`src/rtl/dm_pkg.sv`:
```
`default_nettype none
// ============================================================================
// Module      : dm_pkg
// Description : Shared definitions for the data-memory responder: the FSM state
//               encoding and the default memory map / latency constants.
// Revision    : 1.0 - initial release
// ============================================================================
package dm_pkg;

  // Default request-accept to response latency, in cycles (legal 2..7).
  localparam int DEF_MEM_LAT = 2;

  // Default byte base address of data memory.
  localparam logic [31:0] DEF_DM_BASE = 32'h0001_0000;

  // Default data memory depth in 32-bit words (64 KiB).
  localparam int DEF_DM_WORDS = 16384;

  // Responder FSM states.
  typedef enum logic [1:0] {
    S_IDLE   = 2'd0,
    S_ACCESS = 2'd1,
    S_WAIT   = 2'd2,
    S_RESP   = 2'd3
  } state_t;

endpackage : dm_pkg
`default_nettype wire

```
`src/rtl/dm_responder.sv`:
```
`default_nettype none
// ============================================================================
// Module      : dm_responder
// Description : Single-outstanding load/store responder in front of a
//               single-port SRAM macro (instantiated outside this block).
//               Each request walks IDLE -> ACCESS -> WAIT -> RESP -> IDLE and
//               is answered MEM_LAT+1 cycles after its accept cycle.
// Ports       : clk, rst (async, active low)
//               ld_st_req_addr                   - request byte address
//               store_req_valid/_ready, store_strb, store_data
//                                                - store request channel
//               load_req_valid/_ready            - load request channel
//               store_data_valid                 - store-complete pulse
//               load_data_valid, load_data       - load response
//               access_err                       - out-of-range response flag
//               sram_ceb/web/bweb/addr/din/dout  - SRAM macro interface
// Revision    : 1.0 - initial release
// ============================================================================
module dm_responder
  import dm_pkg::*;
#(
  parameter int          MEM_LAT  = DEF_MEM_LAT,
  parameter logic [31:0] DM_BASE  = DEF_DM_BASE,
  parameter int          DM_WORDS = DEF_DM_WORDS
) (
  input  logic        clk,
  input  logic        rst,
  input  logic [31:0] ld_st_req_addr,
  input  logic        store_req_valid,
  output logic        store_req_ready,
  input  logic [3:0]  store_strb,
  input  logic [31:0] store_data,
  output logic        store_data_valid,
  input  logic        load_req_valid,
  output logic        load_req_ready,
  output logic        load_data_valid,
  output logic [31:0] load_data,
  output logic        access_err,
  output logic        sram_ceb,
  output logic        sram_web,
  output logic [31:0] sram_bweb,
  output logic [13:0] sram_addr,
  output logic [31:0] sram_din,
  input  logic [31:0] sram_dout
);

  // WAIT lasts MEM_LAT-1 cycles; the counter starts at MEM_LAT-2 and RESP
  // follows the cycle in which it reads zero.
  localparam logic [2:0] WAIT_INIT = 3'(MEM_LAT - 2);

  // Unsigned 33-bit window so DM_BASE + size cannot wrap.
  localparam logic [32:0] RANGE_LO = {1'b0, DM_BASE};
  localparam logic [32:0] RANGE_HI = RANGE_LO + (33'(DM_WORDS) << 2);

  state_t      state;
  state_t      next_state;

  logic [13:0] word_q;
  logic [31:0] data_q;
  logic [3:0]  strb_q;
  logic        is_store_q;
  logic        in_range_q;
  logic [2:0]  wait_cnt;
  logic        first_wait;
  logic [31:0] rdata_q;

  logic        idle_ok;
  logic        store_acc;
  logic        load_acc;
  logic        req_in_range;
  logic [31:0] req_offset;
  logic        do_read;
  logic        do_write;
  logic [31:0] cap_word;
  logic        resp_next;

  // --------------------------------------------------------------------------
  // Request acceptance. Readys are masked by rst so they stay low while the
  // block is held in reset even though the state is already IDLE.
  // --------------------------------------------------------------------------
  assign idle_ok         = (state == S_IDLE) && rst;
  assign store_req_ready = idle_ok;
  // A simultaneous store wins; the load waits for the next IDLE cycle.
  assign load_req_ready  = idle_ok && !store_req_valid;
  assign store_acc       = store_req_valid && store_req_ready;
  assign load_acc        = load_req_valid && load_req_ready;

  assign req_in_range = ({1'b0, ld_st_req_addr} >= RANGE_LO) &&
                        ({1'b0, ld_st_req_addr} <  RANGE_HI);
  assign req_offset   = ld_st_req_addr - DM_BASE;

  // Byte-lane bits and the offset above the 14-bit word index are dropped.
  logic unused_offset_bits;
  assign unused_offset_bits = ^{req_offset[31:16], req_offset[1:0]};

  // --------------------------------------------------------------------------
  // SRAM interface. Only the single ACCESS cycle ever enables the macro.
  // --------------------------------------------------------------------------
  assign do_read  = (state == S_ACCESS) && !is_store_q && in_range_q;
  assign do_write = (state == S_ACCESS) && is_store_q && in_range_q &&
                    (strb_q != 4'b1111);

  assign sram_ceb  = !(do_read || do_write);
  assign sram_web  = !do_write;
  assign sram_bweb = do_write ? {{8{strb_q[3]}}, {8{strb_q[2]}},
                                 {8{strb_q[1]}}, {8{strb_q[0]}}} : '1;
  assign sram_addr = word_q;
  assign sram_din  = data_q;

  // Read data is only valid in the first WAIT cycle; out-of-range or store
  // requests capture zero instead.
  assign cap_word = first_wait ? ((!is_store_q && in_range_q) ? sram_dout : 32'h0)
                               : rdata_q;

  // --------------------------------------------------------------------------
  // Next-state logic
  // --------------------------------------------------------------------------
  always_comb begin
    next_state = state;
    case (state)
      S_IDLE:   if (store_acc || load_acc) next_state = S_ACCESS;
      S_ACCESS: next_state = S_WAIT;
      S_WAIT:   if (wait_cnt == 3'd0) next_state = S_RESP;
      S_RESP:   next_state = S_IDLE;
      default:  next_state = S_IDLE;
    endcase
  end

  assign resp_next = (state == S_WAIT) && (wait_cnt == 3'd0);

  // --------------------------------------------------------------------------
  // State and datapath registers
  // --------------------------------------------------------------------------
  always_ff @(posedge clk or negedge rst) begin
    if (!rst) begin
      state      <= S_IDLE;
      word_q     <= 14'd0;
      data_q     <= 32'h0;
      strb_q     <= 4'b1111;
      is_store_q <= 1'b0;
      in_range_q <= 1'b0;
      wait_cnt   <= 3'd0;
      first_wait <= 1'b0;
      rdata_q    <= 32'h0;
      load_data  <= 32'h0;
    end else begin
      state      <= next_state;
      first_wait <= (state == S_ACCESS);

      if (store_acc || load_acc) begin
        word_q     <= req_offset[15:2];
        data_q     <= store_data;
        strb_q     <= store_strb;
        is_store_q <= store_acc;
        in_range_q <= req_in_range;
      end

      if (state == S_ACCESS) begin
        wait_cnt <= WAIT_INIT;
      end else if ((state == S_WAIT) && (wait_cnt != 3'd0)) begin
        wait_cnt <= wait_cnt - 3'd1;
      end

      if (first_wait) begin
        rdata_q <= cap_word;
      end

      // load_data moves only on entry to RESP so it holds between responses;
      // with MEM_LAT=2 the capture and the RESP entry share one edge.
      if (resp_next && !is_store_q) begin
        load_data <= cap_word;
      end
    end
  end

  // --------------------------------------------------------------------------
  // Response pulses
  // --------------------------------------------------------------------------
  assign load_data_valid  = (state == S_RESP) && !is_store_q;
  assign store_data_valid = (state == S_RESP) && is_store_q;
  assign access_err       = (state == S_RESP) && !in_range_q;

endmodule : dm_responder
`default_nettype wire

```
`config.mk`:
```
export PLATFORM = ihp-sg13g2
export DESIGN_NAME = dm_responder
export DESIGN_NICKNAME = d
export VERILOG_FILES = /design/src/rtl/dm_pkg.sv /design/src/rtl/dm_responder.sv
export SDC_FILE = /design/constraint.sdc
export NUM_CORES = 1
export LEC_CHECK = 0
export ABC_CLOCK_PERIOD_IN_PS = 2300
export BUFFER_PORTS_ARGS = -buffer_cell sg13g2_buf_2
export CAP_MARGIN = 5
export CORE_UTILIZATION = 53
export DETAILED_ROUTE_END_ITERATION = 8
export PLACE_DENSITY = 0.87
export SLEW_MARGIN = 20
export SYNTH_ARGS = -nofsm -noshare
export SYNTH_HDL_FRONTEND = slang
export SYNTH_SLANG_ARGS = --single-unit
```
`constraint.sdc`:
```
create_clock -name clk -period 2.3 [get_ports clk]
set_input_delay 0.345 -clock clk [delete_from_list [all_inputs] [get_ports clk]]
set_output_delay 0.345 -clock clk [all_outputs]
set_load 0.02 [all_outputs]
```
==> results of run 1 <==
==> cell usage after synthesis (all sizes together), types with 2 or more instances <==
cell	n	area [µm²]
a21o	32	406.4
and3	2	25.40
buf	48	529.8
dfrbpq	122	5977
inv	6	32.66
mux2	78	1419
nand2	13	97.98
nand2b	2	18.14
nand3	3	27.22
nor2	7	50.80
nor2b	34	308.4
nor4	5	54.43
o21ai	10	90.72
==> worst min path at each step <==
| stage | startpoint | endpoint | slack (ps) |
|---|---|---|---|
| after detailed placement | strb_q[3] | strb_q[3] | 290 |
| final | store_strb[0] | strb_q[0] | 70 |
| after global routing | store_strb[2] | strb_q[2] | 40 |
| after CTS | store_strb[0] | strb_q[0] | 60 |
| after floorplan | strb_q[2] | strb_q[2] | 270 |
| after global placement | state[0] | wait_cnt[0] | 290 |
==> power by group through the flow <==
stage,logic [mW],clock network [mW],registers [mW]
floorplan,0.743,0,3.90
finish,1.37,1.65,3.69
global route,1.47,1.77,3.74
global placement,1.35,0,3.71
CTS,1.38,1.66,3.70
detailed placement,1.38,0,3.72
==> worst max-delay path: stages (launching register included) <==
cell      delay, ps
dfrbpq_1        190
buf_1           160
nor2b_1         210
and3_1          220
nand2_1         210
buf_2           160
==> kinds of logic (layout without fill, tap and decap cells) <==
family	count (synthesis)	in the layout	synth area share (%)
AO/OA/AOI/OAI	44	44	5.655
XOR/XNOR	1	1	0.1588
buffers and inverters	54	319	6.152
flip-flops	122	122	65.37
multiplexers	78	78	15.52
AND/OR/NAND/NOR	72	72	7.144
==> cell type report <==
type	instances	area, µm²
repair buffers	258	2272
fillers	737	5068
flip-flops and latches	122	5977
clock inverters	6	32.66
multi-input cells	195	2604
clock buffers	49	856.4
inverters	6	32.66
==> sequential cells by signal, summed over array words and instances, names as in the netlist, 2 cells and up <==
| name | flops |
|---|---|
| wait_cnt | 3 |
| strb_q | 4 |
| state | 2 |
| rdata_q | 32 |
| sram_din | 32 |
| sram_addr | 14 |
| load_data | 32 |
==> per-layer routing <==
layer | share of wire, % | global-route usage (%) | routed length (µm) | vias up
Metal1 | - | - | - | 1866
Metal2 | 55 | 23.70 | 10430 | 1565
Metal3 | 44 | 14.56 | 8428 | 40
Metal4 | 1.0 | 0.08185 | 199 | 2
Metal5 | 0.094 | 0 | 18 | -
==> cells in the final DEF (no fill, tap or decap) <==
master    synthesis  final
a21o_1           32     32
a21oi_1           1      1
a22oi_1           1      1
and2_1            1      1
and3_1            2      2
buf_1            33     38
buf_2             7    220
buf_4             3     33
buf_8             2     16
dfrbpq_1        122    122
inv_1             6     12
mux2_1           76     76
mux2_2            2      2
nand2_1          12     12
nand2_2           1      1
nand2b_1          2      2
nand3_1           3      3
nand3b_1          1      1
nand4_1           1      1
nor2_1            7      7
nor2b_1          34     34
nor3_2            1      1
nor4_1            5      5
o21ai_1          10     10
or2_1             1      1
or3_1             1      1
xor2_1            1      1
==> through the flow <==
stage / instance area (µm²) / utilization (%) / hold slack (ps) / setup slack [ps]
floorplan: 9143 / - / 272.2 / 1019
global placement: 10880 / 64.63 / 287.5 / 710.9
detailed placement: 10880 / 64.63 / 292.4 / 681.4
CTS: 11770 / 69.91 / 56.93 / 370.8
global route: 11770 / 69.91 / 44.75 / 246.7
finish: 11770 / 69.91 / 67.78 / 377.8
==> metrics.txt, run 1 <==
Power Density 569.6 nW/µm²; Setup Skew ~8.4 ps; CTS buffer count around 50; H-tree Lvls 5; Routed Wire Length ~19000 µm; worst-margin pin slew 248.5 ps; Yosys reg bits ~120; full die area approximately 28000 µm²; R2R cell count 7; worst vdd ir 8.043 mV; reg2reg setup slack 740 ps; Via-to-Cell Ratio ~5.5; Switch Pwr between 1 and 1.5 mW; sequential share of the synthesized area 65.37%; cts repair resizes 0; headroom to the max-slew limit between 90% and 100%; initial antenna violation count 0; max-fanout violation count 1; Max Slew Vio Count 0; max_cap viols 0; cell count after placement a little under 600; setup violators final 0; critical path class flip-flop to primary output; Post-CTS Setup Inserts 0; GPL Wtd Cong 0.6165; Ys Warns 1; largest net degree at the start of global routing 17; number of diodes 0; first-pass GRT wire length between 20000 and 30000 µm; die extent in x 166.3 µm; Critical Path Source state[0]; Synth Flop Type dfrbpq_1; CP arrival about 1600 ps; Internal 5.226 mW; fin crit period a little under 2000 ps; clock group share of total power between 20 and 25%; CTS tree built; via count 3473; share of layout cells above drive strength 1 a little over two fifths; DR WL/cell between 20 and 30 µm; Fin. Hold Viols 0; Setup crit end sram_bweb[3]; clk sinks between 100 and 150; Layout Nets around 740; Setup TNS 0 ps; r2r startpoint state[0]; sw frac approximately 22%; Distinct cells, synth 28; final worst path period share a little over four fifths; critical path capture point type primary output; Finished Layout Cells 636; Die H 166.3 µm; power share of the combinational group approximately 20%; Hold Path Class input port to flip-flop; port buffer count 218; Tap Cells 0; Seq pwr share between 50 and 60%; CP Launch Type flip-flop; failing checks fanout limit; gr usage total about a tenth; Worst EP required ~2000 ps; clock latency on the worst-skew pair around 420 ps; ANT nets after route 0; total grt overflow 0; Rows 34; hpwl dp 14950 µm; Hold Buf Count CTS 0; Core Area roughly 17000 µm²; Avg Cell Area, Syn roughly 25 µm²; Total Power around 6.7 mW; RSZ-0062 raised after global routing no; Synth Instances around 370; DRC errors left 0; Pre-antenna DRT Iters 4; Initial Util roughly 54%; Mapped Area between 9000 and 10000 µm²; clock buffer depth 3; worst r2r dst load_data[25]; status finished with violations; highest clock rate ~0.52 GHz; Post-Syn Nets 475; Worst-path clk slew 30 ps; Iter 0 DRT Violations 137; vias in the first global route 3923; hold path cells 2; io pins around 220; Area Growth Syn to Fin 28.78%; leakage power roughly 400 nW; crit path max fanout 8; root buffer cell buf_4
No activity file was read; power rests on OpenSTA's default activity.
==> inputs of run 2 (changes only) <==
--- a/config.mk
+++ b/config.mk
@@ -5,12 +5,12 @@
 export SDC_FILE = /design/constraint.sdc
 export NUM_CORES = 1
 export LEC_CHECK = 0
-export ABC_CLOCK_PERIOD_IN_PS = 2300
+export ABC_CLOCK_PERIOD_IN_PS = 1500
 export BUFFER_PORTS_ARGS = -buffer_cell sg13g2_buf_2
 export CAP_MARGIN = 5
-export CORE_UTILIZATION = 53
+export CORE_UTILIZATION = 44
 export DETAILED_ROUTE_END_ITERATION = 8
-export PLACE_DENSITY = 0.87
+export PLACE_DENSITY = 0.77
 export SLEW_MARGIN = 20
 export SYNTH_ARGS = -nofsm -noshare
 export SYNTH_HDL_FRONTEND = slang
==> constraint.sdc (replaced) <==
create_clock -name clk -period 1.5 [get_ports clk]
set_input_delay 0.225 -clock clk [delete_from_list [all_inputs] [get_ports clk]]
set_output_delay 0.225 -clock clk [all_outputs]
set_load 0.02 [all_outputs]
==> run 2 against run 1 <==
Net effect:
- the run still ends with fanout limit unresolved
- critical path depth fell by 1
- combinational power increased by 55%
- via count is 1.6% higher
- clock skew shrank 4.4 ps
- core utilization fell by 7.4 points
- count of clock-buffer cells in the layout unchanged
- clock power rose to 2.7 times the previous value
- design area grew 6.6%
- power increased by 82%
- flip-flop and latch count unchanged
- critical path type unchanged
==> metrics.txt, run 2 (same netlist as run 1, synthesis figures left out) <==
worst-margin pin slew 225.6 ps (-22.92 ps); Worst path top cell family by delay simple AND/OR/NAND/NOR gates; Die H 179.2 µm (+7.7%); final worst path period share between 90% and 100%; Worst EP required 1270 ps (-690 ps); # fillers 963 (+31%); sw frac 21.20% (-0.88 points); Layout Nets 746 (+1.4%); critical path capture point type primary output; clk sinks 122 (unchanged); DR WL/cell 30.31 µm (+1.1%); Total Power 12.23 mW (+82%); CTS tree built; hold_ws 20.35 ps (-47.44 ps); Setup TNS 0 ps (unchanged); Routed Wire Length 19580 µm (+2.6%); Core Area 20070 µm² (+19%); root buffer cell buf_8; hpwl dp 15320 µm (+2.4%); leakage power 579.7 nW (+42%); H-tree Lvls 5 (unchanged); FF/Latch Area 5978 µm² (about the same); Slowest cell on crit path dfrbpq_2; Fin. Hold Viols 0 (unchanged); Tap Cells 0 (unchanged); via count 3527 (+1.6%); DRC errors left 0 (unchanged); Power Density 974.7 nW/µm² (+71%); routed wl Metal3 8819 µm (+4.6%); most frequent cells in the layout buf_2, dfrbpq_1, mux2_1; critical path class flip-flop to primary output; clock group share of total power 36.1% (+11 points); most common cell after layout, fill and taps aside buf_2; Switch Pwr 2.592 mW (+75%); fin crit period around 1400 ps; Area Growth Syn to Fin 37.21%; CTS buffer count 49 (unchanged); ANT nets after route 0 (unchanged); worst vdd ir 15.41 mV (+92%); total grt overflow 0 (unchanged); Setup Skew 3.979 ps (-4.380 ps); full die area 32090 µm² (+16%); CP arrival 1160 ps (-420 ps); Metal3 Use GR 13.55% (-1.0 points); initial antenna violation count 0 (unchanged); R2R cell count 6 (-1); die extent in x 179.2 µm (+7.7%); multi-input logic area 2622 µm² (+0.70%); Rows 37 (+8.8%); GRT busiest layer Metal2; Metal2 Use GR 19.45% (-4.2 points); cells along the critical path nor2b_2, and3_2, nand2_2, buf_2; Worst-path clk slew 20 ps (about the same); failing checks fanout limit; setup violators final 0 (unchanged); gr usage total 8.110% (-1.2 points); io pins 221 (unchanged); share of layout cells above drive strength 1 44.27% (+1.3 points); CP Depth 4 (-1); hold path cells 2 (unchanged); RSZ-0062 raised after global routing no; GPL Wtd Cong 0.6148 (-0.28%); Internal 9.635 mW (+84%); Max Slew Vio Count 0 (unchanged); slowest stage delay, CP 220 ps (about the same); Initial Util 45.55% (-8.7 points); final worst setup slack 116.1 ps (-261.7 ps); CP Launch Type flip-flop; routing usage on Metal4 0% (-0.082 points); largest net degree at the start of global routing 17 (unchanged); headroom to the max-slew limit 91.00% (+0.91 points); Pre-antenna DRT Iters 4 (unchanged); worst slack, placed 256.3 ps (-425.1 ps); Metal2 wire length 10720 µm (+2.8%); clock buffer depth 3 (unchanged); vias in the first global route 4000 (+2.0%); Metal4 WL post-DR 41 µm (-79%); Iter 0 DRT Violations 99 (-28%); Seq pwr share 46.5% (-8.5 points); Via-to-Cell Ratio 5.460 (about the same); status finished with violations; max_cap viols 0 (unchanged); max-fanout violation count 1 (unchanged); highest clock rate ~0.72 GHz; CP bufs+invs 1 (-1); crit path max fanout 8 (unchanged); Hold Path Class input port to flip-flop; first-pass GRT wire length 29270 µm (+0.84%); port buffer count 218 (unchanged); number of diodes 0 (unchanged); power share of the combinational group 17.4% (-3.0 points); clock latency on the worst-skew pair 350 ps (-70 ps)
run 2: cell types whose count changed in the layout (fill, tap and decap cells not counted), sizes merged:
cell / previous run / this run
buf: 307 / 316
dlygate4sd3: 0 / 1
run 2: power groups by stage:
stage / clock (mW) / combinational (mW) / sequential (mW)
finish: 4.41 / 2.13 / 5.69
global route: 4.64 / 2.28 / 5.75
CTS: 4.45 / 2.15 / 5.70
detailed placement: 0 / 2.16 / 5.70
global placement: 0 / 2.11 / 5.69
floorplan: 0 / 1.14 / 5.98
run 2: worst paths after layout:
check,slack (ps),from,endpoint
max,120,state[0],sram_bweb[11]
min,20,store_strb[0],strb_q[0]
max reg2reg,260,state[0],load_data[19]
min reg2reg,310,strb_q[0],strb_q[0]
max in group asynchronous,730,rst,load_data[31]
min in group asynchronous,230,rst,rdata_q[10]
run 2: worst register-to-register path, stage by stage, from the launching register on:
cell      delay, ps
dfrbpq_2        210
nor3_2          130
nand2_2          90
or3_1           270
buf_4           160
buf_4           120
mux2_1          140
run 2: layer usage:
metal / vias to the layer above / share of wire [%]
Metal1: 1890 / -
Metal3: 12 / 45
Metal2: 1625 / 55
Metal5: - / 0
Metal4: 0 / 0.21
run 2: layout make-up:
cell class | instances | share of cell area, %
timing repair buffer | 268 | 18.93
multi-input combinational | 195 | 20.90
clock buffer | 49 | 11.99
inverter | 6 | 0.2603
sequential | 122 | 47.66
clock inverter | 6 | 0.2603
run 2: per-stage QoR:
stage	cells	instance area [µm²]	util [%]
2_1_floorplan	371	9143	-
3_3_place_gp	589	10960	54.62
3_5_place_dp	589	10960	54.62
4_1_cts	645	12540	62.45
5_1_grt	646	12540	62.50
6_report	646	12540	62.50
run 2: repair_timing:
| action | 4_1_cts | 5_1_grt |
|---|---|---|
| setup buffers | 0 | 1 |
| hold endpoints to repair | 1 | 0 |
| pin swaps | 0 | 1 |
| resized for setup | 6 | 1 |
| hold buffers | 1 | 0 |
| setup endpoints to repair | 32 | 32 |
==> inputs of run 3 (changes only) <==
--- a/config.mk
+++ b/config.mk
@@ -11,6 +11,7 @@
 export CORE_UTILIZATION = 44
 export DETAILED_ROUTE_END_ITERATION = 8
 export PLACE_DENSITY = 0.77
+export RECOVER_POWER = 100
 export SLEW_MARGIN = 20
 export SYNTH_ARGS = -nofsm -noshare
 export SYNTH_HDL_FRONTEND = slang
==> run 3 against run 2 <==
Net effect:
- the run still ends with fanout limit unresolved
- cell count unchanged
- routed wire length is 0.24% lower
- register-to-register slack got worse by 110 ps
- count of clock-buffer cells in the layout stayed put
- combinational power fell by 7%
- setup slack got worse by 11 ps
- die area unchanged
- clock power is essentially flat
- non-clock buffer count unchanged
- core utilization fell by 1.1 points
- global-route usage stayed put
- critical path type unchanged
==> metrics.txt, run 3 (same netlist as run 1, synthesis figures left out) <==
status finished with violations; failing checks fanout limit; most common cell after layout, fill and taps aside buf_1; Fin. Hold Viols 0 (unchanged); slowest stage delay, CP 220 ps (about the same); Core Area 20070 µm² (unchanged); Initial Util 45.55% (unchanged); CTS tree built; ANT nets after route 0 (unchanged); Setup TNS 0 ps (unchanged); critical path capture point type primary output; full die area 32090 µm² (unchanged); final worst setup slack 104.7 ps (-11.37 ps); worst vdd ir 16.22 mV (+5.2%); clock latency on the worst-skew pair 350 ps (about the same); gr usage total 8.110% (unchanged); Die H 179.2 µm (unchanged); # fillers 1014 (+5.3%); port buffer count 218 (unchanged); worst-margin pin slew 227.3 ps (+1.711 ps); io pins 221 (unchanged); max_cap viols 0 (unchanged); leakage power 581.3 nW (+0.27%); Total Power 12.07 mW (-1.3%); highest clock rate 0.7167 GHz (-0.82%); hpwl dp 15320 µm (unchanged); fin crit period 1395 ps (+11.37 ps); GPL Wtd Cong 0.6148 (unchanged); Rows 37 (unchanged); Routed Wire Length 19530 µm (-0.24%); Iter 0 DRT Violations 85 (-14%); total grt overflow 0 (unchanged); root buffer cell buf_8; Setup Skew 4.242 ps (+0.2625 ps); Via-to-Cell Ratio 5.437 (-0.43%); Pre-antenna DRT Iters 6 (+2); hold_ws 20.01 ps (-0.3367 ps); share of layout cells above drive strength 1 26.01% (-18 points); Hold Path Class input port to flip-flop; Worst EP required 1270 ps (about the same); Worst-path clk slew 20 ps (about the same); die extent in x 179.2 µm (unchanged); r2r startpoint state[0]; largest net degree at the start of global routing 17 (unchanged); CP arrival 1170 ps (about the same); Layout Nets 746 (unchanged); most frequent cells in the layout buf_1, dfrbpq_1, buf_2; first-pass GRT wire length 29270 µm (unchanged); clock buffer depth 3 (unchanged); CTS buffer count 49 (unchanged); final worst path period share 93.02% (+0.76 points); Max Slew Vio Count 0 (unchanged); Critical Path Source state[0]; Power Density 979.5 nW/µm² (+0.49%); Slowest cell on crit path dfrbpq_2; via count 3512 (-0.43%); clk sinks 122 (unchanged); FF/Latch Area 5978 µm² (unchanged); Tap Cells 0 (unchanged); multi-input logic area 2618 µm² (-0.14%); H-tree Lvls 5 (unchanged); worst slack, placed 256.3 ps (unchanged); crit path max fanout 8 (unchanged); max-fanout violation count 1 (unchanged); headroom to the max-slew limit 90.93% (about the same); number of diodes 0 (unchanged); vias in the first global route 4000 (unchanged); Hold Path Origin store_strb[1]; DRC errors left 0 (unchanged); RSZ-0062 raised after global routing no; critical path class flip-flop to primary output; Area Growth Syn to Fin 34.79%; setup violators final 0 (unchanged); DR WL/cell 30.24 µm (-0.24%); initial antenna violation count 0 (unchanged); cells along the critical path nor2b_2, and3_2, nand2_2, buf_1; CP Launch Type flip-flop
==> run 3: changes by cell type in the layout (fill, tap and decap cells not counted) <==
cell,delta
buf_2,-116
buf_1,+117
nand2_2,-1
buf_4,-1
nand2_1,+1
==> run 3: stage by stage <==
step                      cells  instance area [µm²]  utilization (%)
after global placement      589                10960            54.62
after CTS                   645                12540            62.45
final                       646                12320            61.39
after detailed placement    589                10960            54.62
after floorplan             371                 9143                -
after global routing        646                12320            61.39
==> run 3: final timing paths <==
path	endpoint	slack [ps]	cells past startpoint
worst min register to register	strb_q[0]	310	2
worst max-delay path	sram_bweb[15]	100	4
min in group asynchronous	rdata_q[10]	360	2
worst min-delay path	strb_q[1]	20	2
max in group asynchronous	load_data[31]	610	4
worst max register to register	load_data[19]	150	6
==> run 3: area by class of cell <==
class | instances | share of cell area, %
repair buffers | 268 | 17.51
inverters | 6 | 0.2650
flip-flops and latches | 122 | 48.51
clock buffers | 49 | 12.21
multi-input cells | 195 | 21.25
clock inverters | 6 | 0.2650
==> run 3: power breakdown <==
part	internal, mW	switching, mW
registers	5.40	0.284
clock network	3.16	1.25
logic	0.928	1.05
==> run 3: layer usage <==
layer	vias up	routed length, µm	global-route usage [%]
Metal5	-	0	0
Metal4	0	4	0
Metal3	2	8888	13.55
Metal2	1619	10640	19.45
Metal1	1891	-	-
==> run 3: timing repair <==
action	CTS	global route
setup buffers	0	1
gates resized for setup	6	1
endpoints found under the setup margin	32	32
hold buffers	1	0
pin swaps	0	1
hold endpoints to repair	1	0
==> run 3: critical path, delay by kind of cell (launching register included) <==
kind / cells / cell delay (ps)
buffers and inverters: 1 / 150
AND/OR/NAND/NOR: 3 / 450
flip-flops: 1 / 220
